The PDK used here is ASAP7 with modified .lib files: the timing, capacitance and power values were changed, while the .lef, .gds and wire RC files are unchanged. All results below are for the modified .lib, and differ from what the original PDK gives.

### src/rtl/pipe_stage0_fetch.sv
// Pipeline stage 0 (instruction fetch) of the JAM-1 CPU.
//
// Owns the 16-bit program counter and drives the program-memory address.
// The fetched byte is latched into the register that feeds stage 1.
// NOP bubbles are inserted on bus loss, on fetch suppression from stage 1,
// and for a fixed flush window after a PC load.
//
// Ports:
//   clk           system clock, all state updates on the rising edge
//   rst           synchronous active-high reset
//   BusRequest    another master owns the bus; fetch stalls
//   FetchSuppress stage 1 asks for a held PC and a bubble
//   PCLoad        jump/branch taken; load PC from PCLoadValue
//   PCLoadValue   jump target
//   MemData       asynchronous program-memory read data for MemAddr
//   MemAddr       program-memory address (equals PC)
//   MemRead       fetch read strobe
//   PipeIn        registered instruction byte to stage 1
//   PipeValid     1 when PipeIn holds a real fetched byte
//   PC            current program counter
module pipe_stage0_fetch #(
    parameter logic [15:0] RESET_VECTOR = 16'h0000,
    parameter logic [7:0]  NOP_OPCODE   = 8'h00,
    parameter int unsigned FLUSH_CYCLES = 2
) (
    input  logic        clk,
    input  logic        rst,
    input  logic        BusRequest,
    input  logic        FetchSuppress,
    input  logic        PCLoad,
    input  logic [15:0] PCLoadValue,
    input  logic [7:0]  MemData,
    output logic [15:0] MemAddr,
    output logic        MemRead,
    output logic [7:0]  PipeIn,
    output logic        PipeValid,
    output logic [15:0] PC
);

    typedef enum logic [1:0] {
        StStart = 2'd0,
        StRun   = 2'd1,
        StFlush = 2'd2
    } state_e;

    localparam logic [2:0] FlushInit = 3'(FLUSH_CYCLES - 1);

    state_e      state_q;
    logic [2:0]  flush_cnt_q;
    logic [15:0] pc_q;
    logic [7:0]  pipe_in_q;
    logic        pipe_valid_q;

    always_ff @(posedge clk) begin
        if (rst) begin
            pc_q         <= RESET_VECTOR;
            pipe_in_q    <= NOP_OPCODE;
            pipe_valid_q <= 1'b0;
            flush_cnt_q  <= 3'd0;
            state_q      <= StStart;
        end else if (PCLoad) begin
            // A load wins over stalls and restarts any flush in progress.
            pc_q         <= PCLoadValue;
            pipe_in_q    <= NOP_OPCODE;
            pipe_valid_q <= 1'b0;
            flush_cnt_q  <= FlushInit;
            state_q      <= (FLUSH_CYCLES == 1) ? StRun : StFlush;
        end else if (BusRequest) begin
            // Bus lost: everything frozen, flush window not consumed.
            pipe_in_q    <= NOP_OPCODE;
            pipe_valid_q <= 1'b0;
        end else if (FetchSuppress) begin
            pipe_in_q    <= NOP_OPCODE;
            pipe_valid_q <= 1'b0;
            unique case (state_q)
                StStart: state_q <= StRun;
                StFlush: begin
                    // Suppressed cycles still count towards the flush window.
                    if (flush_cnt_q == 3'd0) begin
                        state_q <= StRun;
                    end else begin
                        flush_cnt_q <= flush_cnt_q - 3'd1;
                    end
                end
                default: ;
            endcase
        end else begin
            unique case (state_q)
                StStart: begin
                    pipe_in_q    <= NOP_OPCODE;
                    pipe_valid_q <= 1'b0;
                    state_q      <= StRun;
                end
                StFlush: begin
                    // Discard the byte but keep prefetching.
                    pipe_in_q    <= NOP_OPCODE;
                    pipe_valid_q <= 1'b0;
                    pc_q         <= pc_q + 16'd1;
                    if (flush_cnt_q == 3'd0) begin
                        state_q <= StRun;
                    end else begin
                        flush_cnt_q <= flush_cnt_q - 3'd1;
                    end
                end
                default: begin
                    pipe_in_q    <= MemData;
                    pipe_valid_q <= 1'b1;
                    pc_q         <= pc_q + 16'd1;
                end
            endcase
        end
    end

    assign MemAddr   = pc_q;
    assign MemRead   = (state_q != StStart) && !BusRequest;
    assign PipeIn    = pipe_in_q;
    assign PipeValid = pipe_valid_q;
    assign PC        = pc_q;

endmodule

### config.mk
export PLATFORM = asap7
export DESIGN_NAME = pipe_stage0_fetch
export DESIGN_NICKNAME = d
export VERILOG_FILES = /design/src/rtl/pipe_stage0_fetch.sv
export SDC_FILE = /design/constraint.sdc
export NUM_CORES = 1
export LEC_CHECK = 0
export BUFFER_PORTS_ARGS = -buffer_cell BUFx2_ASAP7_75t_R
export CORE_UTILIZATION = 54
export CORNER = TC
export CTS_BUF_LIST = BUFx8_ASAP7_75t_R BUFx16f_ASAP7_75t_R
export DETAILED_ROUTE_END_ITERATION = 8
export GPL_ROUTABILITY_DRIVEN = 0
export MAX_ROUTING_LAYER = M5
export PLACE_DENSITY = 0.93
export RECOVER_POWER = 50
export SLEW_MARGIN = 20
export SYNTH_ARGS = -nofsm -noshare
export SYNTH_HDL_FRONTEND = slang
export SYNTH_SLANG_ARGS = --single-unit
export TC_NLDM_LIB_FILES = /design/modified/asap7sc7p5t_AO_RVT_TT_nldm_211120.lib /design/modified/asap7sc7p5t_INVBUF_RVT_TT_nldm_220122.lib /design/modified/asap7sc7p5t_OA_RVT_TT_nldm_211120.lib /design/modified/asap7sc7p5t_SIMPLE_RVT_TT_nldm_211120.lib /design/modified/asap7sc7p5t_SEQ_RVT_TT_nldm_220123.lib
### constraint.sdc
# times in ps, capacitances in fF
create_clock -name clk -period 350 [get_ports clk]
set_input_delay 70 -clock clk [delete_from_list [all_inputs] [get_ports clk]]
set_output_delay 70 -clock clk [all_outputs]
set_load 0.5 [all_outputs]
### asap7_excerpts/config.mk
# Excerpt of asap7/config.mk
# The design's config.mk overrides what is set with ?=.
export DONT_USE_CELLS          = *x1p*_ASAP7* *xp*_ASAP7*
export DONT_USE_CELLS          += SDF* ICG*
export IO_PLACER_H             ?= M4
export IO_PLACER_V             ?= M5
export PLACE_DENSITY ?= 0.60
export MIN_ROUTING_LAYER       ?= M2
export MIN_CLK_ROUTING_LAYER   ?= M4
export MAX_ROUTING_LAYER       ?= M7
### asap7_excerpts/tech.lef
# Excerpt of asap7/lef/asap7_tech_1x_201209.lef
LAYER M1
  TYPE ROUTING ;
  DIRECTION VERTICAL ;
  PITCH 0.036 ;
  WIDTH 0.018 ;
END M1
LAYER M2
  TYPE ROUTING ;
  DIRECTION HORIZONTAL ;
  WIDTH 0.018 ;
  PITCH 0.045 0.036 ;
END M2
LAYER M3
  TYPE ROUTING ;
  DIRECTION VERTICAL ;
  PITCH 0.036 ;
  WIDTH 0.018 ;
END M3
LAYER M4
  TYPE ROUTING ;
  DIRECTION HORIZONTAL ;
  PITCH 0.048 ;
  WIDTH 0.024 ;
END M4
LAYER M5
  TYPE ROUTING ;
  DIRECTION VERTICAL ;
  PITCH 0.048 ;
  WIDTH 0.024 ;
END M5
LAYER M6
  TYPE ROUTING ;
  DIRECTION HORIZONTAL ;
  PITCH 0.064 ;
  WIDTH 0.032 ;
END M6
LAYER M7
  TYPE ROUTING ;
  DIRECTION VERTICAL ;
  PITCH 0.064 ;
  WIDTH 0.032 ;
  TYPE ROUTING ;
  DIRECTION VERTICAL ;
END M7
# Excerpt of asap7/lef/asap7sc7p5t_28_R_1x_220121a.lef
SITE asap7sc7p5t
  CLASS CORE ;
  SIZE 0.054 BY 0.270 ;
END asap7sc7p5t
### asap7_excerpts/setRC.tcl
# Excerpt of asap7/setRC.tcl
# Resistance in kohm and capacitance in fF, per um of wire. Final timing uses extracted values instead.
set_layer_rc -layer M2 -resistance 4.62311E-02 -capacitance 1.84542E-01
set_layer_rc -layer M3 -resistance 3.63251E-02 -capacitance 1.53955E-01
set_layer_rc -layer M4 -resistance 2.03083E-02 -capacitance 1.89434E-01
set_layer_rc -layer M5 -resistance 1.93005E-02 -capacitance 1.71593E-01
set_layer_rc -layer M6 -resistance 1.18619E-02 -capacitance 1.76146E-01
set_layer_rc -layer M7 -resistance 1.25311E-02 -capacitance 1.47030E-01
set_wire_rc -signal -resistance 3.23151E-02 -capacitance 1.73323E-01
set_wire_rc -clock -resistance 5.13971E-02 -capacitance 1.44549E-01
### asap7_excerpts/modified/cells.lib
/* modified .lib (not the original values) */
/* An excerpt, not the whole library; the values are the modified ones that the flow read. It holds,
   for a selection of cell families, the type with the most total area after synthesis (run 1). It
   also covers part of the worst setup path after layout (run 1). Delay tables are given for some
   arcs of that path, cut to the rows and columns near its slews and loads. Where several tables fit
   an arc's edges, the slowest sets its delay; tables that set no delay on this path are left out.
   The other tables are samples, cut to their first index points. Units and nominal conditions, the
   same in each file, are given once. Other cells, attributes and tables are omitted. */
/* /design/modified/asap7sc7p5t_AO_RVT_TT_nldm_211120.lib (modified) */
library (asap7sc7p5t_AO_RVT_TT_nldm_211120) {
  delay_model : table_lookup;
  capacitive_load_unit (1,ff);
  leakage_power_unit : "1pW";
  time_unit : "1ps";
  voltage_unit : "1V";
  nom_voltage : 0.7;
  lu_table_template (delay_template_7x7_x1) {
    variable_1 : input_net_transition;
    variable_2 : total_output_net_capacitance;
  }
  cell (AO21x1_ASAP7_75t_R) {
    area : 0.08748;
    leakage_power () {
      value : 178.36;
    }
    pin (Y) {
      direction : output;
      function : "(A1 * A2) + (B)";
      max_capacitance : 46.08;
    }
    pin (A1) {
      direction : input;
      capacitance : 0.633868;
    }
    pin (A2) {
      direction : input;
      capacitance : 0.649823;
    }
    pin (B) {
      direction : input;
      capacitance : 0.65064;
    }
  }
  cell (AO221x2_ASAP7_75t_R) {
    area : 0.16038;
    pin (Y) {
      direction : output;
      function : "(A1 * A2) + (B1 * B2) + (C)";
      max_capacitance : 92.16;
      timing () {
        related_pin : "C";
        timing_sense : positive_unate;
        timing_type : combinational;
        when : "(A1 * !A2 * B1 * !B2)";
        cell_fall (delay_template_7x7_x1) {
          index_1 ("10, 20, 40");
          index_2 ("1.44, 2.88, 5.76");
          values ( \
            "33.4658, 37.2242, 43.1726", \
            "35.6873, 39.4385, 45.423", \
            "40.1183, 43.8505, 49.8162" \
          );
        }
      }
    }
    pin (A1) {
      direction : input;
      capacitance : 0.537339;
    }
    pin (A2) {
      direction : input;
      capacitance : 0.498333;
    }
    pin (B1) {
      direction : input;
      capacitance : 0.590017;
    }
    pin (B2) {
      direction : input;
      capacitance : 0.552576;
    }
    pin (C) {
      direction : input;
      capacitance : 0.548663;
    }
  }
}
/* /design/modified/asap7sc7p5t_INVBUF_RVT_TT_nldm_220122.lib (modified) */
library (asap7sc7p5t_INVBUF_RVT_TT_nldm_211120) {
  lu_table_template (delay_template_7x7_x1) {
    variable_1 : input_net_transition;
    variable_2 : total_output_net_capacitance;
  }
  power_lut_template (power_template_7x7_x1) {
    variable_1 : input_transition_time;
    variable_2 : total_output_net_capacitance;
  }
  cell (BUFx2_ASAP7_75t_R) {
    area : 0.0729;
    leakage_power () {
      value : 158.254;
    }
    pin (Y) {
      direction : output;
      function : "A";
      max_capacitance : 92.16;
      timing () {
        related_pin : "A";
        timing_sense : positive_unate;
        timing_type : combinational;
        cell_rise (delay_template_7x7_x1) {
          index_1 ("5, 10, 20");
          index_2 ("1.44, 2.88");
          values ( \
            "14.0541, 16.8057", \
            "15.5293, 18.2231", \
            "18.2103, 20.9223" \
          );
        }
      }
      internal_power () {
        related_pin : "A";
        rise_power (power_template_7x7_x1) {
          index_1 ("5, 10");
          index_2 ("1.44, 2.88, 5.76");
          values ( \
            "0.225931, 0.236735, 0.246492", \
            "0.221192, 0.2311, 0.242148" \
          );
        }
      }
    }
    pin (A) {
      direction : input;
      capacitance : 0.566336;
    }
  }
  cell (INVx1_ASAP7_75t_R) {
    area : 0.04374;
    leakage_power () {
      value : 81.8541;
    }
    pin (Y) {
      direction : output;
      function : "!A";
      max_capacitance : 46.08;
      timing () {
        related_pin : "A";
        timing_sense : negative_unate;
        timing_type : combinational;
        cell_rise (delay_template_7x7_x1) {
          index_1 ("5, 10");
          index_2 ("0.72, 1.44, 2.88");
          values ( \
            "5.87108, 8.36506, 13.2392", \
            "7.39446, 9.87351, 14.716" \
          );
        }
      }
      internal_power () {
        related_pin : "A";
        rise_power (power_template_7x7_x1) {
          index_1 ("5, 10, 20");
          index_2 ("0.72, 1.44");
          values ( \
            "0.12036, 0.123509", \
            "0.115075, 0.118046", \
            "0.113221, 0.115099" \
          );
        }
      }
    }
    pin (A) {
      direction : input;
      capacitance : 0.619928;
    }
  }
}
/* /design/modified/asap7sc7p5t_OA_RVT_TT_nldm_211120.lib (modified) */
library (asap7sc7p5t_OA_RVT_TT_nldm_211120) {
  lu_table_template (delay_template_7x7_x1) {
    variable_1 : input_net_transition;
    variable_2 : total_output_net_capacitance;
  }
  cell (OA21x2_ASAP7_75t_R) {
    area : 0.10206;
    leakage_power () {
      value : 208.052;
    }
    pin (Y) {
      direction : output;
      function : "(A1 * B) + (A2 * B)";
      max_capacitance : 92.16;
      timing () {
        related_pin : "A1";
        timing_sense : positive_unate;
        timing_type : combinational;
        cell_rise (delay_template_7x7_x1) {
          index_1 ("5, 10, 20");
          index_2 ("1.44, 2.88");
          values ( \
            "18.09, 21.2529", \
            "19.3944, 22.5551", \
            "22.2334, 25.3462" \
          );
        }
      }
    }
    pin (A1) {
      direction : input;
      capacitance : 0.771011;
    }
    pin (A2) {
      direction : input;
      capacitance : 0.812998;
    }
    pin (B) {
      direction : input;
      capacitance : 0.795989;
    }
  }
}
/* /design/modified/asap7sc7p5t_SIMPLE_RVT_TT_nldm_211120.lib (modified) */
library (asap7sc7p5t_SIMPLE_RVT_TT_nldm_211120) {
  lu_table_template (delay_template_7x7_x1) {
    variable_1 : input_net_transition;
    variable_2 : total_output_net_capacitance;
  }
  cell (AND2x2_ASAP7_75t_R) {
    area : 0.08748;
    leakage_power () {
      value : 262.125;
    }
    pin (Y) {
      direction : output;
      function : "(A * B)";
      max_capacitance : 92.16;
    }
    pin (A) {
      direction : input;
      capacitance : 0.454326;
    }
    pin (B) {
      direction : input;
      capacitance : 0.494743;
    }
  }
  cell (AND5x1_ASAP7_75t_R) {
    area : 0.11664;
    pin (Y) {
      direction : output;
      function : "(A * B * C * D * E)";
      max_capacitance : 368.64;
      timing () {
        related_pin : "E";
        timing_sense : positive_unate;
        timing_type : combinational;
        cell_fall (delay_template_7x7_x1) {
          index_1 ("10, 20, 40");
          index_2 ("5.76, 11.52");
          values ( \
            "50.4735, 73.5577", \
            "55.0509, 78.1367", \
            "63.5557, 86.6505" \
          );
        }
      }
    }
    pin (A) {
      direction : input;
      capacitance : 0.484527;
    }
    pin (B) {
      direction : input;
      capacitance : 0.439602;
    }
    pin (C) {
      direction : input;
      capacitance : 0.43873;
    }
    pin (D) {
      direction : input;
      capacitance : 0.440083;
    }
    pin (E) {
      direction : input;
      capacitance : 0.474723;
    }
  }
  cell (NAND2x1_ASAP7_75t_R) {
    area : 0.08748;
    leakage_power () {
      value : 155.1;
    }
    pin (Y) {
      direction : output;
      function : "(!A) + (!B)";
      max_capacitance : 46.08;
      timing () {
        related_pin : "A";
        timing_sense : negative_unate;
        timing_type : combinational;
        cell_rise (delay_template_7x7_x1) {
          index_1 ("5, 10, 20");
          index_2 ("0.72, 1.44");
          values ( \
            "7.99037, 10.2728", \
            "9.31123, 11.6686", \
            "12.128, 14.441" \
          );
        }
      }
    }
    pin (A) {
      direction : input;
      capacitance : 1.14861;
    }
    pin (B) {
      direction : input;
      capacitance : 1.14878;
    }
  }
  cell (NOR2x1_ASAP7_75t_R) {
    area : 0.08748;
    leakage_power () {
      value : 139.507;
    }
    pin (Y) {
      direction : output;
      function : "(!A * !B)";
      max_capacitance : 46.08;
    }
    pin (A) {
      direction : input;
      capacitance : 1.19162;
    }
    pin (B) {
      direction : input;
      capacitance : 1.21044;
    }
  }
  cell (NOR3x2_ASAP7_75t_R) {
    area : 0.2916;
    pin (Y) {
      direction : output;
      function : "(!A * !B * !C)";
      max_capacitance : 92.16;
      timing () {
        related_pin : "B";
        timing_sense : negative_unate;
        timing_type : combinational;
        cell_fall (delay_template_7x7_x1) {
          index_1 ("40, 80, 160");
          index_2 ("2.88, 5.76");
          values ( \
            "21.7129, 27.0587", \
            "29.2393, 36.2841", \
            "39.692, 48.8728" \
          );
        }
      }
    }
    pin (A) {
      direction : input;
      capacitance : 3.16879;
    }
    pin (B) {
      direction : input;
      capacitance : 3.09893;
    }
    pin (C) {
      direction : input;
      capacitance : 2.85871;
    }
  }
  cell (OR3x1_ASAP7_75t_R) {
    area : 0.08748;
    leakage_power () {
      value : 170.901;
    }
    pin (Y) {
      direction : output;
      function : "(A) + (B) + (C)";
      max_capacitance : 46.08;
      timing () {
        related_pin : "A";
        timing_sense : positive_unate;
        timing_type : combinational;
        cell_rise (delay_template_7x7_x1) {
          index_1 ("5, 10, 20");
          index_2 ("0.72, 1.44, 2.88");
          values ( \
            "10.6438, 13.092, 17.7446", \
            "11.9843, 14.4279, 19.0878", \
            "14.2843, 16.7338, 21.3989" \
          );
        }
      }
    }
    pin (A) {
      direction : input;
      capacitance : 0.703896;
    }
    pin (B) {
      direction : input;
      capacitance : 0.658144;
    }
    pin (C) {
      direction : input;
      capacitance : 0.658484;
    }
  }
  cell (XNOR2x2_ASAP7_75t_R) {
    area : 0.16038;
    leakage_power () {
      value : 461.247;
    }
    pin (Y) {
      direction : output;
      function : "(A * B) + (!A * !B)";
      max_capacitance : 92.16;
      timing () {
        related_pin : "A";
        timing_sense : positive_unate;
        timing_type : combinational;
        when : "B";
        cell_rise (delay_template_7x7_x1) {
          index_1 ("5, 10");
          index_2 ("1.44, 2.88");
          values ( \
            "21.6738, 25.3315", \
            "22.8165, 26.4738" \
          );
        }
      }
    }
    pin (A) {
      direction : input;
      capacitance : 1.16719;
    }
    pin (B) {
      direction : input;
      capacitance : 1.12842;
    }
  }
}
/* /design/modified/asap7sc7p5t_SEQ_RVT_TT_nldm_220123.lib (modified) */
library (asap7sc7p5t_SEQ_RVT_TT_nldm_220123) {
  lu_table_template (delay_template_7x7) {
    variable_1 : input_net_transition;
    variable_2 : total_output_net_capacitance;
  }
  power_lut_template (passive_power_template_7x1) {
    variable_1 : input_transition_time;
  }
  cell (DFFHQNx1_ASAP7_75t_R) {
    area : 0.2916;
    leakage_power () {
      value : 413.527;
    }
    pin (QN) {
      direction : output;
      function : "IQN";
      max_capacitance : 46.08;
      timing () {
        related_pin : "CLK";
        timing_sense : non_unate;
        timing_type : rising_edge;
        cell_rise (delay_template_7x7) {
          index_1 ("10, 20, 40");
          index_2 ("2.88, 5.76, 11.52");
          values ( \
            "55.8993, 68.0076, 89.5152", \
            "58.8648, 70.9741, 92.4815", \
            "63.7867, 75.8921, 97.4119" \
          );
        }
      }
    }
    pin (CLK) {
      direction : input;
      capacitance : 0.52221;
      internal_power () {
        when : "(!D * !QN)";
        fall_power (passive_power_template_7x1) {
          index_1 ("5, 10, 20");
          values ( \
            "0.654174, 0.650262, 0.643537" \
          );
        }
      }
    }
    pin (D) {
      direction : input;
      capacitance : 0.614704;
    }
    ff (IQN,IQNN) {
      clocked_on : "CLK";
      next_state : "!D";
    }
  }
}
(results with the modified .lib)
**Word-level counts from Yosys, hierarchy flattened**

Index checks and enable logic that the tools add are counted.

- Add/subtract/negate cells: 2
- $mul: 0
- Div/mod/pow operators: 0
- Magnitude comparators: 0
- Equal/unequal tests: 6
- Shifts and indexed selects: 0
- Multiplexer cells: 13
- Bitwise gates (word level): 0
- Reductions and logical operators: 14

Operators with widths:

| kind | number |
|---|---|
| 16-bit two-way mux | 4 |
| 16-bit by 1-bit adder with 16-bit output (second input constant) | 1 |
| 3-bit AND reduction | 3 |
| 2-bit two-way mux | 3 |
| 3-bit two-way mux | 2 |
| 6-bit OR reduction | 1 |
| 2-bit by 1-bit != test with 1-bit output (second input constant) | 2 |
| 2-bit != test (second input constant) | 2 |
| 2-bit one-hot mux with 2 select lines | 1 |
| 2-bit nonzero test | 2 |
| 2-bit OR reduction | 2 |
| 4-bit OR reduction | 1 |
| 3-bit logical NOT | 1 |
| 1-bit two-way mux | 3 |
| 3-bit != test (second input constant) | 1 |
| 3-bit nonzero test | 1 |
| 3-bit by 1-bit subtractor with 3-bit output (second input constant) | 1 |
| 2-bit == test (second input constant) | 1 |
| 2-bit logical NOT | 1 |
| 1-bit logical AND | 1 |
| 1-bit logical NOT | 1 |

- Register bits: 30
- Latch bits: 0
- Memory bits (writable): 0
- ROM bits: 0
- Input bits: 29
- Output and inout port bits: 42
- Logic and storage cells: 42
- Memories: 0

**Longest topological paths before layout**

Gate-level depths: netlist (run 1).

- Depth in word-level cells: 5
- Gate-level depth with buffers: 5
- Depth with buffers taken out: 4

**Least setup slack after synthesis (run 1)**

No wires, ideal clock.

- Kind: in2reg
- From: input port PCLoad
- To: register pc_q[9], in the netlist MemAddr[9]
- Setup time: 18.3 ps
- Data arrival time: 205.4 ps
- Data required time: 331.7 ps
- Setup slack: 126.3 ps
- Stages on the path: 5
- Buffers on the path: 2
- Cell sequence: BUFx2 -> INVx1 -> BUFx2 -> AND5x1 -> AO221x2

- Cells in the longest elaborated chain, start to end: 2
- Elaborated cells on any way between the ends: 5
- Those cells by class: eq/ne: 3; mux: 1; reduce/logical: 1

RTL lines:

| element | line | text |
|---|---|---|
| from (decl) | 30 | `input logic PCLoad,` |
| 2-bit != test (no source line) / 2-bit by 1-bit != test with 1-bit output (equally long branches) | -- |  |
| 3-bit AND reduction (no source line) | -- |  |
| to (signal assigned) | 63 | `pc_q <= PCLoadValue;` |
| to (signal assigned) | 98 | `pc_q <= pc_q + 16'd1;` |
| to (signal assigned) | 108 | `pc_q <= pc_q + 16'd1;` |
| to (decl) | 50 | `logic [15:0] pc_q;` |

Parallel ways exist; a longest one is shown, timed or not.
A chain may end at the register's enable or synchronous reset.

**Worst setup path in the final report (run 1)**

- From: register state_q[1]
- To: register pc_q[9], in the netlist MemAddr[9]

- Cells in the longest elaborated chain, start to end: 3

RTL lines:

| element | line | text |
|---|---|---|
| from (decl) | 48 | `state_e state_q;` |
| from (signal assigned) | 60 | `state_q <= StStart;` |
| from (signal assigned) | 67 | `state_q <= (FLUSH_CYCLES == 1) ? StRun : StFlush;` |
| from (signal assigned) | 76 | `StStart: state_q <= StRun;` |
| 2-bit logical NOT | 88 | `unique case (state_q)` |
| 2-bit != test (no source line) | -- |  |
| 3-bit AND reduction (no source line) | -- |  |

No other way between the ends.

**The excerpt's cells in the synthesized netlist (run 1)**

Cells by type:

| cell | number | total area (sq um) |
|---|---|---|
| DFFHQNx1 | 30 | 8.748 |
| BUFx2 | 22 | 1.604 |
| INVx1 | 35 | 1.531 |
| AND2x2 | 15 | 1.312 |
| OR3x1 | 11 | 0.962 |
| AO21x1 | 8 | 0.700 |
| NOR2x1 | 8 | 0.700 |
| NAND2x1 | 7 | 0.612 |
| OA21x2 | 5 | 0.510 |
| XNOR2x2 | 3 | 0.481 |
| NOR3x2 | 1 | 0.292 |
| AO221x2 | 1 | 0.160 |
| AND5x1 | 1 | 0.117 |
| other types (18) | 57 | 6.342 |
| total | 204 | 24.072 |

**Slew, load and delay along the final worst setup path (run 1)**

Extracted parasitics: loads include the wires, and delays are computed at the effective capacitance, not at the whole load.

- Kind: reg2reg
- Clock arrival at the launching flip-flop: 37.8 ps

Arcs:

| cell | pins | transitions | wire delay to the input (ps) | input transition (ps) | load (fF) | cell delay (ps) | arrival at the output (ps) |
|---|---|---|---|---|---|---|---|
| DFFHQNx1 | CLK to QN | rise to rise | 0.0 | 11.9 | 4.25 | 61.9 | 99.8 |
| AO211x2 | A1 to Y | rise to rise | 0.7 | 45.9 | 17.66 | 65.4 | 165.8 |
| NOR3x2 | B to Y | rise to fall | 4.1 | 80.1 | 4.93 | 34.2 | 204.1 |
| AND5x1 | E to Y | fall to fall | 0.2 | 35.3 | 0.65 | 41.1 | 245.4 |
| AO221x2 | C to Y | fall to fall | 0.1 | 11.7 | 0.67 | 31.8 | 277.3 |

- Data arrival time: 277.3 ps
- Data required time: 383.6 ps
- Setup slack: 106.3 ps

(results with the modified .lib)
==> results.md, run 1 <==
* Data required, critical path at 384 ps
* Worst Path Max Fanout at 17
* Skew final at 1.84 ps
* Vias at 1872
* Switching Share at 22.5%
* Final WL at 471 µm
* Die Y at 8.68 µm
* Psw at 0.0000623 W
* Cells after Synth at 204
* # resized after CTS at 0
* Critical Path End Type: register
* Core area at 43.0 µm²
* H-tree depth at 2
* Pint at 0.000214 W
* Slew headroom at 69.6%
* Remaining antenna violation count at 0
* Row Count at 24
* Clk root buf: BUFx8
* Distinct cells, synth at 31
* Fillers at 210
* Slowest cell on crit path: AO211x2
* Worst Max-Slew Pin Slew at 97.3 ps
* CTS Buf Count at 5
* Status: completed
* CTS tree: done
* Design area at 29.6 µm²
* CP top delay family: compound AO/OA/AOI/OAI gates
* Max Clock Freq at 4100 MHz
* Worst hold path type: in -> reg
* Clock sink total at 30
* Post-synth top flop: DFFHQNx1
* Die Wd at 8.68 µm
* Clock transition at path regs at 12 ps
* Clk Latency, worst-skew pair at 38 ps
* Most frequent cells in the layout: BUFx2 (70), INVx1 (35), DFFHQNx1 (30), AND2x2 (15), AND3x1 (12)
* CP peak stage delay at 65 ps
* Seq/Total Area, Yosys at 36.3%
* Post-route DRC at 0
* Die area at 75.3 µm²
* Endpoints failing setup at 0
* RSZ-0062 raised after global routing: no
* First-pass GRT wire length at 764 µm
* Hold buffer count at CTS at 0
* Starting Density at 55.9%
* Vias in the first global route at 1804
* Crit path DAT at 277 ps
* DP Area at 28.6 µm²
* Port bufs at 70
* Cell leakage power at 39.9 nW
* Share of cells above drive strength 1 at 45.3%
* All-layer global routing usage at 10.2%
* CTS Buffer Depth at 2
* Final Hold Fails at 0
* Tcrit/Tclk final at 69.6%
* GRT overflow at 0
* MaxCap Viol Count at 0
* Asr flop ratio synth at 0%
* Sequential Power Share at 46.2%
* Vias per cell at 6.16
* Syn Std Cell Area at 24.1 µm²
* Worst Path Buf+Inv at 0
* Commonest non-fill, non-tap cell in the layout: BUFx2
* Ys Warns at 1
* DPL Wire Length at 373 µm
* Clock power frac at 37.9%
* DR iter-0 viols at 69
* Seq cells post-synth at 30
* Worst-path cell chain: AO211x2 > NOR3x2 > AND5x1 > AO221x2
* Routed WL per cell at 1.55 µm
* I/O pin count at 71
* Final core occ at 68.7%
* Worst VDD drop at 2620 µV
* Largest net degree at the start of global routing at 19
* Min Tclk post-route at 244 ps
* Drt first pass iters at 3
* Synthesized net count at 233
* Setup TNS after final layout at 0 ps
* Pwr dens at 9350 nW/µm²
* Startpoint types: register
* Antenna Cells at 0
* Final #Nets at 285
* Slew Viols, Final at 0
* Postcts setup bufs at 0
* Combinational cell fraction of total power at 15.9%
* Mean Syn Cell Area at 0.118 µm²
* Area grow syn2layout at 22.9%
* Crit Path Class: reg -> reg
## per-stage QoR
stage	hold slack, ps	setup slack, ps	power [W]	std cells
after global placement	61.4	92.0	0.000174	297
after global routing	50.9	99.5	0.000283	304
after CTS	49.9	110	0.000277	304
after floorplan	58.9	126	0.000162	204
final	50.1	106	0.000276	304
after detailed placement	61.9	86.5	0.000175	297
## worst reg2reg max path: cells and delay by family (launching register included)
| family | cells | stage delay [ps] |
|---|---|---|
| compound gates | 2 | 98 |
| simple gates | 2 | 80 |
| flops | 1 | 62 |
## cells by family (layout without fill, tap and decap cells)
| logic type | after synthesis | count (layout) | synth area share [%] |
|---|---|---|---|
| AOI/OAI and AO/OA | 35 | 35 | 17.3 |
| xor gates and xnor gates | 3 | 3 | 2.00 |
| buffers and inverters | 61 | 113 | 15.1 |
| DFF | 30 | 30 | 36.3 |
| and+or+nand+nor | 75 | 75 | 29.3 |
## power groups by stage
| stage | sequential [W] | combinational [W] | clock [W] |
|---|---|---|---|
| finish | 0.000128 | 0.0000441 | 0.000105 |
| global route | 0.000128 | 0.0000460 | 0.000109 |
| CTS | 0.000128 | 0.0000443 | 0.000105 |
| detailed placement | 0.000130 | 0.0000442 | 0 |
| global placement | 0.000130 | 0.0000439 | 0 |
| floorplan | 0.000129 | 0.0000324 | 0 |
## final cells by class
class,count,area (µm²),share of cell area (%)
inverter,35,1.53,5.17
clock inverter,2,0.146,0.493
tap,48,1.40,4.73
timing repair buffer,71,5.19,17.5
clock buffer,5,0.875,2.96
sequential,30,8.75,29.6
multi-input combinational,113,11.7,39.5
## Yosys cell counts (all sizes together) (4+ instances only)
cell	instances	area, µm²
AND2	15	1.31
AO32	6	0.700
NOR2	8	0.700
BUF	26	2.10
NAND2	7	0.612
OR2	5	0.437
INV	35	1.53
AO21	8	0.700
AND3	12	1.05
OAI21	4	0.467
OA21	5	0.510
DFFHQN	30	8.75
OA211	4	0.467
AND4	4	0.408
OR3	12	1.06
OR4	8	0.831
## layer usage
| layer | vias up | GRT usage [%] | wire length, µm |
|---|---|---|---|
| M1 | 770 | - | - |
| M2 | 915 | 15.8 | 173 |
| M3 | 129 | 15.0 | 211 |
| M4 | 58 | 2.38 | 39 |
| M5 | 0 | 5.43 | 46 |
| M6 | 0 | - | 0 |
| M7 | - | - | 0 |
## flip-flops by register name, summed over array words and instances, names as in the netlist
name / flops
MemAddr: 16
PipeIn: 8
flush_cnt_q: 3
state_q: 2
PipeValid: 1
## path summary, 6_finish.rpt
| path | startpoint | to | slack, ps | cells after the start |
|---|---|---|---|---|
| max | state_q[1] | MemAddr[9] | 106 | 4 |
| min | PCLoadValue[6] | MemAddr[6] | 50 | 3 |
| min reg2reg | flush_cnt_q[2] | flush_cnt_q[2] | 62 | 2 |
| max reg2reg | state_q[1] | MemAddr[9] | 106 | 4 |
Power figures use the tool's default switching activity.
==> inputs of run 2 (changes only) <==
CORE_UTILIZATION = 50   (was 54)
PLACE_DENSITY = 0.88   (was 0.93)
clock period = 240 ps   (was 350 ps; I/O delays follow)
(results with the modified .lib)
==> run 2 against run 1 <==
Net effect:
- combinational power rose by 65%
- sequential share of layout area fell by 1.5 points
- first-iteration DRC count fell by 57%
- critical endpoint is now MemAddr[10]
- via count rose by 2.5%
- global-route usage rose by 0.27 points
- worst setup slack got worse by 82 ps
- final cell count rose by 5.3%
- clock skew fell by 0.11 ps
- hold slack got worse by 23 ps
==> results.md, run 2 (synthesis results as in run 1) <==
* Clock transition at path regs at 13 ps (about the same)
* GRT overflow at 0 (unchanged)
* Die area at 79.9 µm² (+6.1%)
* CTS Buf Count at 5 (unchanged)
* Vias in the first global route at 1929 (+6.9%)
* Max reg flops at 16 (unchanged)
* Share of cells above drive strength 1 at 48.1% (+2.8 points)
* Sequential Power Share at 39.4% (-6.8 points)
* # resized after CTS at 0 (unchanged)
* Status: completed
* Worst hold path type: in -> reg
* Worst Path Max Fanout at 10 (-7)
* Skew final at 1.73 ps (-0.111 ps)
* Most frequent cells in the layout: BUFx2 (73), INVx1 (35), DFFHQNx1 (30), AND2x2 (15), AND3x1 (12)
* Clk Latency, worst-skew pair at 39 ps (about the same)
* Fillers at 250 (+19%)
* Starting Density at 51.6% (-4.3 points)
* Remaining antenna violation count at 0 (unchanged)
* Postcts setup bufs at 0 (unchanged)
* Hold Slack at 26.6 ps (-23.4 ps)
* Core area at 46.7 µm² (+8.4%)
* CTS Buffer Depth at 2 (unchanged)
* Clock sink total at 30 (unchanged)
* RSZ-0062 raised after global routing: no
* Routed WL per cell at 1.57 µm (+1.1%)
* CTS tree: done
* Vias at 1919 (+2.5%)
* Psw at 0.0000970 W (+56%)
* Area grow syn2layout at 29.7%
* Final #Nets at 298 (+4.6%)
* DPL Wire Length at 395 µm (+5.8%)
* Switching Share at 20.8% (-1.8 points)
* Final WL at 501 µm (+6.4%)
* Critical Path End Type: register
* Post-route DRC at 0 (unchanged)
* Final Hold Fails at 0 (unchanged)
* Startpoint types: register
* Clk root buf: BUFx8
* Die Y at 8.94 µm (+3.0%)
* Combinational cell fraction of total power at 15.5% (-0.4 points)
* Clock power frac at 45.1% (+7.2 points)
* Multi-input logic area at 11.7 µm² (unchanged)
* Port bufs at 70 (unchanged)
* Setup TNS after final layout at 0 ps (unchanged)
* Min Tclk post-route at 216 ps (-27.6 ps)
* Vias per cell at 6.00 (-2.6%)
* Data required, critical path at 268 ps (-116 ps)
* Max Clock Freq at 4630 MHz (+13%)
* Cell leakage power at 42.8 nW (+7.4%)
* Slew headroom at 78.3% (+8.7 points)
* Commonest non-fill, non-tap cell in the layout: BUFx2
* Drt first pass iters at 4 (+1)
* Largest net degree at the start of global routing at 21 (+2)
* Crit Path Class: reg -> reg
* Hold buffer count at CTS at 0 (unchanged)
* Reg area at 8.75 µm² (unchanged)
* MaxCap Viol Count at 0 (unchanged)
* All-layer global routing usage at 10.5% (+0.27 points)
* Pwr dens at 15000 nW/µm² (+60%)
* Die Wd at 8.94 µm (+3.0%)
* H-tree depth at 2 (unchanged)
* DR iter-0 viols at 30 (-57%)
* Worst Max-Slew Pin Slew at 69.6 ps (-27.7 ps)
* Slew Viols, Final at 0 (unchanged)
* Antenna Cells at 0 (unchanged)
* First-pass GRT wire length at 812 µm (+6.3%)
* Row Count at 25 (+4.2%)
* Tcrit/Tclk final at 90.0% (+20 points)
* Crit path DAT at 244 ps (-33 ps)
* I/O pin count at 71 (unchanged)
* Endpoints failing setup at 0 (unchanged)
* Worst VDD drop at 4840 µV (+85%)
* Pint at 0.000370 W (+73%)
-- run 2: changes by cell type in the layout (fill, tap and decap cells not counted) --
cell,before,now
BUFx16f,0,1
BUFx2,70,73
BUFx3,1,10
BUFx8,5,6
BUFx6f,0,1
INVx3,2,1
-- run 2: worst max-delay path: stages, from the launching register on --
cell and delay [ps]:
DFFHQNx1 58, AO211x2 39, BUFx6f 24, OR4x1 32
XNOR2x2 29, OA211x2 21
-- run 2: worst paths after layout --
kind                            slack (ps)  cells past startpoint           start             end
worst min-delay path                    27                      3  PCLoadValue[6]      MemAddr[6]
worst max-delay path                    24                      5      state_q[0]     MemAddr[10]
worst min register to register          62                      2  flush_cnt_q[2]  flush_cnt_q[2]
worst max register to register          24                      5      state_q[0]     MemAddr[10]
-- run 2: stage by stage --
stage / utilization [%] / cells / setup WS (ps) / power [W] / area, µm²
2_1_floorplan: - / 204 / 24.6 / 0.000236 / 24.1
3_3_place_gp: 63.9 / 312 / 17.7 / 0.000261 / 29.8
3_5_place_dp: 63.9 / 312 / 15.8 / 0.000261 / 29.8
4_1_cts: 67.0 / 320 / 24.2 / 0.000470 / 31.3
5_1_grt: 66.9 / 320 / 20.9 / 0.000478 / 31.2
6_report: 66.9 / 320 / 24.0 / 0.000467 / 31.2
-- run 2: power groups by stage --
stage	Clock (W)	Combinational (W)	Sequential, W
6_report	0.000211	0.0000726	0.000184
5_1_grt	0.000219	0.0000757	0.000184
4_1_cts	0.000212	0.0000734	0.000184
3_5_place_dp	0	0.0000731	0.000188
3_3_place_gp	0	0.0000725	0.000188
2_1_floorplan	0	0.0000473	0.000189
-- run 2: per-layer routing --
metal,GRT usage [%],up-vias,wire [µm]
M1,-,797,-
M2,16.2,945,181
M3,15.6,121,231
M4,2.78,56,43
M5,4.89,0,45
M6,-,0,0
M7,-,-,0
-- run 2: cell type report --
class                   instances  area share (%)
clock inverters                 1           0.234
clock buffers                   7            4.39
inverters                      35            4.90
multi-input cells             113            37.5
repair buffers                 84            20.3
flip-flops and latches         30            28.0
well taps                      50            4.67
==> inputs of run 3 (changes only) <==
BUFFER_PORTS_ARGS = unset   (was -buffer_cell BUFx2_ASAP7_75t_R)
CORE_UTILIZATION = 62   (was 50)
DONT_BUFFER_PORTS = 1   (was unset)
PLACE_DENSITY = 0.87   (was 0.88)
(results with the modified .lib)
==> run 3 against run 2 <==
Net effect:
- wire length decreased by 10%
- largest power group unchanged
- core utilization increased by 3.0 points
- flip-flop and latch count unchanged
- clock power about the same
- critical path type unchanged
- sequential share of layout area increased by 6.2 points
- sequential power about the same
- maximum frequency decreased by 3.3%
==> results.md, run 3 (synthesis results as in run 1) <==
* Routed WL per cell at 1.88 µm (+20%)
* Slew headroom at 69.7% (-8.5 points)
* Critical Path End Type: register
* DP Area at 24.1 µm² (-19%)
* Max reg flops at 16 (unchanged)
* Final WL at 450 µm (-10%)
* Cell leakage power at 34.9 nW (-19%)
* Worst Max-Slew Pin Slew at 96.8 ps (+27.3 ps)
* Slew Viols, Final at 0 (unchanged)
* Endpoints failing setup at 0 (unchanged)
* Area grow syn2layout at 6.12%
* Clock sink total at 30 (unchanged)
* CTS tree: done
* Commonest non-fill, non-tap cell in the layout: INVx1
* Die Wd at 8.23 µm (-7.9%)
* I/O pin count at 71 (unchanged)
* DP Worst Slack at 16.8 ps (+0.960 ps)
* MaxCap Viol Count at 0 (unchanged)
* Clk root buf: BUFx8
* Worst-path cell chain: AO211x2 > BUFx3 > XNOR2x2 > AO21x1 > AND2x2
* Antenna Cells at 0 (unchanged)
* Most frequent cells in the layout: INVx1 (35), DFFHQNx1 (30), AND2x2 (15), AND3x1 (12), OR3x1 (11)
* Remaining antenna violation count at 0 (unchanged)
* Clk Latency, worst-skew pair at 38 ps (about the same)
* Share of cells above drive strength 1 at 28.6% (-20 points)
* DPL Wire Length at 350 µm (-11%)
* CTS Buf Count at 5 (unchanged)
* Starting Density at 65.8% (+14 points)
* Die area at 67.7 µm² (-15%)
* Pwr dens at 17200 nW/µm² (+15%)
* Worst Path Max Fanout at 9 (-1)
* Worst VDD drop at 6510 µV (+34%)
* Min Tclk post-route at 223 ps (+7.41 ps)
* Slowest cell on crit path: DFFHQNx1
* Vias per cell at 6.86 (+14%)
* Tcrit/Tclk final at 93.1% (+3.1 points)
* Hold Slack at 3.46 ps (-23.2 ps)
* Row Count at 22 (-12%)
* DR iter-0 viols at 60 (+100%)
* Clock transition at path regs at 12 ps (about the same)
* # resized after CTS at 0 (unchanged)
* RSZ-0062 raised after global routing: no
* Fillers at 203 (-19%)
* Startpoint types: register
* Final Hold Fails at 0 (unchanged)
* Worst hold path type: in -> reg
* Postcts setup bufs at 0 (unchanged)
* GRT overflow at 0 (unchanged)
* All-layer global routing usage at 11.3% (+0.83 points)
* Multi-input logic area at 11.7 µm² (unchanged)
* CTS Buffer Depth at 2 (unchanged)
* Vias at 1646 (-14%)
* Max Clock Freq at 4480 MHz (-3.3%)
* Drt first pass iters at 2 (-2)
* Status: completed
* Port bufs at 0 (-100%)
* Die Y at 8.23 µm (-7.9%)
* Core area at 36.6 µm² (-22%)
* Crit path DAT at 258 ps (+14 ps)
* Skew final at 1.60 ps (-0.125 ps)
* CP peak stage delay at 61 ps (+2 ps)
* First-pass GRT wire length at 738 µm (-9.1%)
* Design area at 25.5 µm² (-18%)
* Data required, critical path at 274 ps (+6 ps)
* CP top delay family: compound AO/OA/AOI/OAI gates
* Reg area at 8.75 µm² (unchanged)
* Final setup margin at 16.5 ps (-7.41 ps)
* Final #Nets at 224 (-25%)
* Crit Path Class: reg -> reg
* H-tree depth at 2 (unchanged)
* Setup TNS after final layout at 0 ps (unchanged)
* Worst Path Buf+Inv at 1 (unchanged)
* Hold buffer count at CTS at 0 (unchanged)
* Post-route DRC at 0 (unchanged)
* Largest net degree at the start of global routing at 26 (+24%)
* Vias in the first global route at 1659 (-14%)
-- run 3: cell types whose count changed in the layout (fill, tap and decap cells not counted) --
cell    change
BUFx2      -71
BUFx3       -2
BUFx6f      -1
-- run 3: per-layer routing --
metal	wire (µm)	vias up	global-route usage [%]	share of wire, %
M7	0	-	-	0
M6	0	0	-	0
M5	39	0	5.22	8.7
M4	49	51	4.36	11
M3	208	117	16.8	46
M2	153	829	16.5	34
M1	-	649	-	-
-- run 3: final cells by class --
type	instances	share of cell area (%)
multi-input cells	113	45.8
well taps	44	5.02
clock buffers	7	5.37
flip-flops and latches	30	34.2
inverters	35	5.99
repair buffers	10	3.31
clock inverters	1	0.285
-- run 3: worst paths after layout --
check        depth (start not counted)             end  slack (ps)           start
max                                  5      MemAddr[0]          17      state_q[0]
min                                  1      MemAddr[6]           3             rst
max reg2reg                          5      MemAddr[0]          17      state_q[0]
min reg2reg                          2  flush_cnt_q[2]          62  flush_cnt_q[2]
-- run 3: report_power, final --
| part | switching (W) | total (W) | internal, W |
|---|---|---|---|
| combinational | 0.0000202 | 0.0000444 | 0.0000242 |
| clock | 0.0000615 | 0.000210 | 0.000149 |
| sequential | 0.00000607 | 0.000184 | 0.000178 |
| total | 0.0000877 | 0.000439 | 0.000351 |
-- run 3: worst register-to-register path, delay by kind of cell, from the launching register on --
family	cells	stage delay [ps]
AO/OA/AOI/OAI	2	66
AND/OR/NAND/NOR	1	23
XOR/XNOR	1	38
buffers and inverters	1	32
flip-flops	1	61
-- run 3: stage by stage --
step	util [%]	std cells	power [W]
3_5_place_dp	66.0	232	0.000233
2_1_floorplan	-	204	0.000236
4_1_cts	69.9	240	0.000440
3_3_place_gp	66.0	232	0.000232
5_1_grt	69.9	240	0.000447
6_report	69.9	240	0.000439
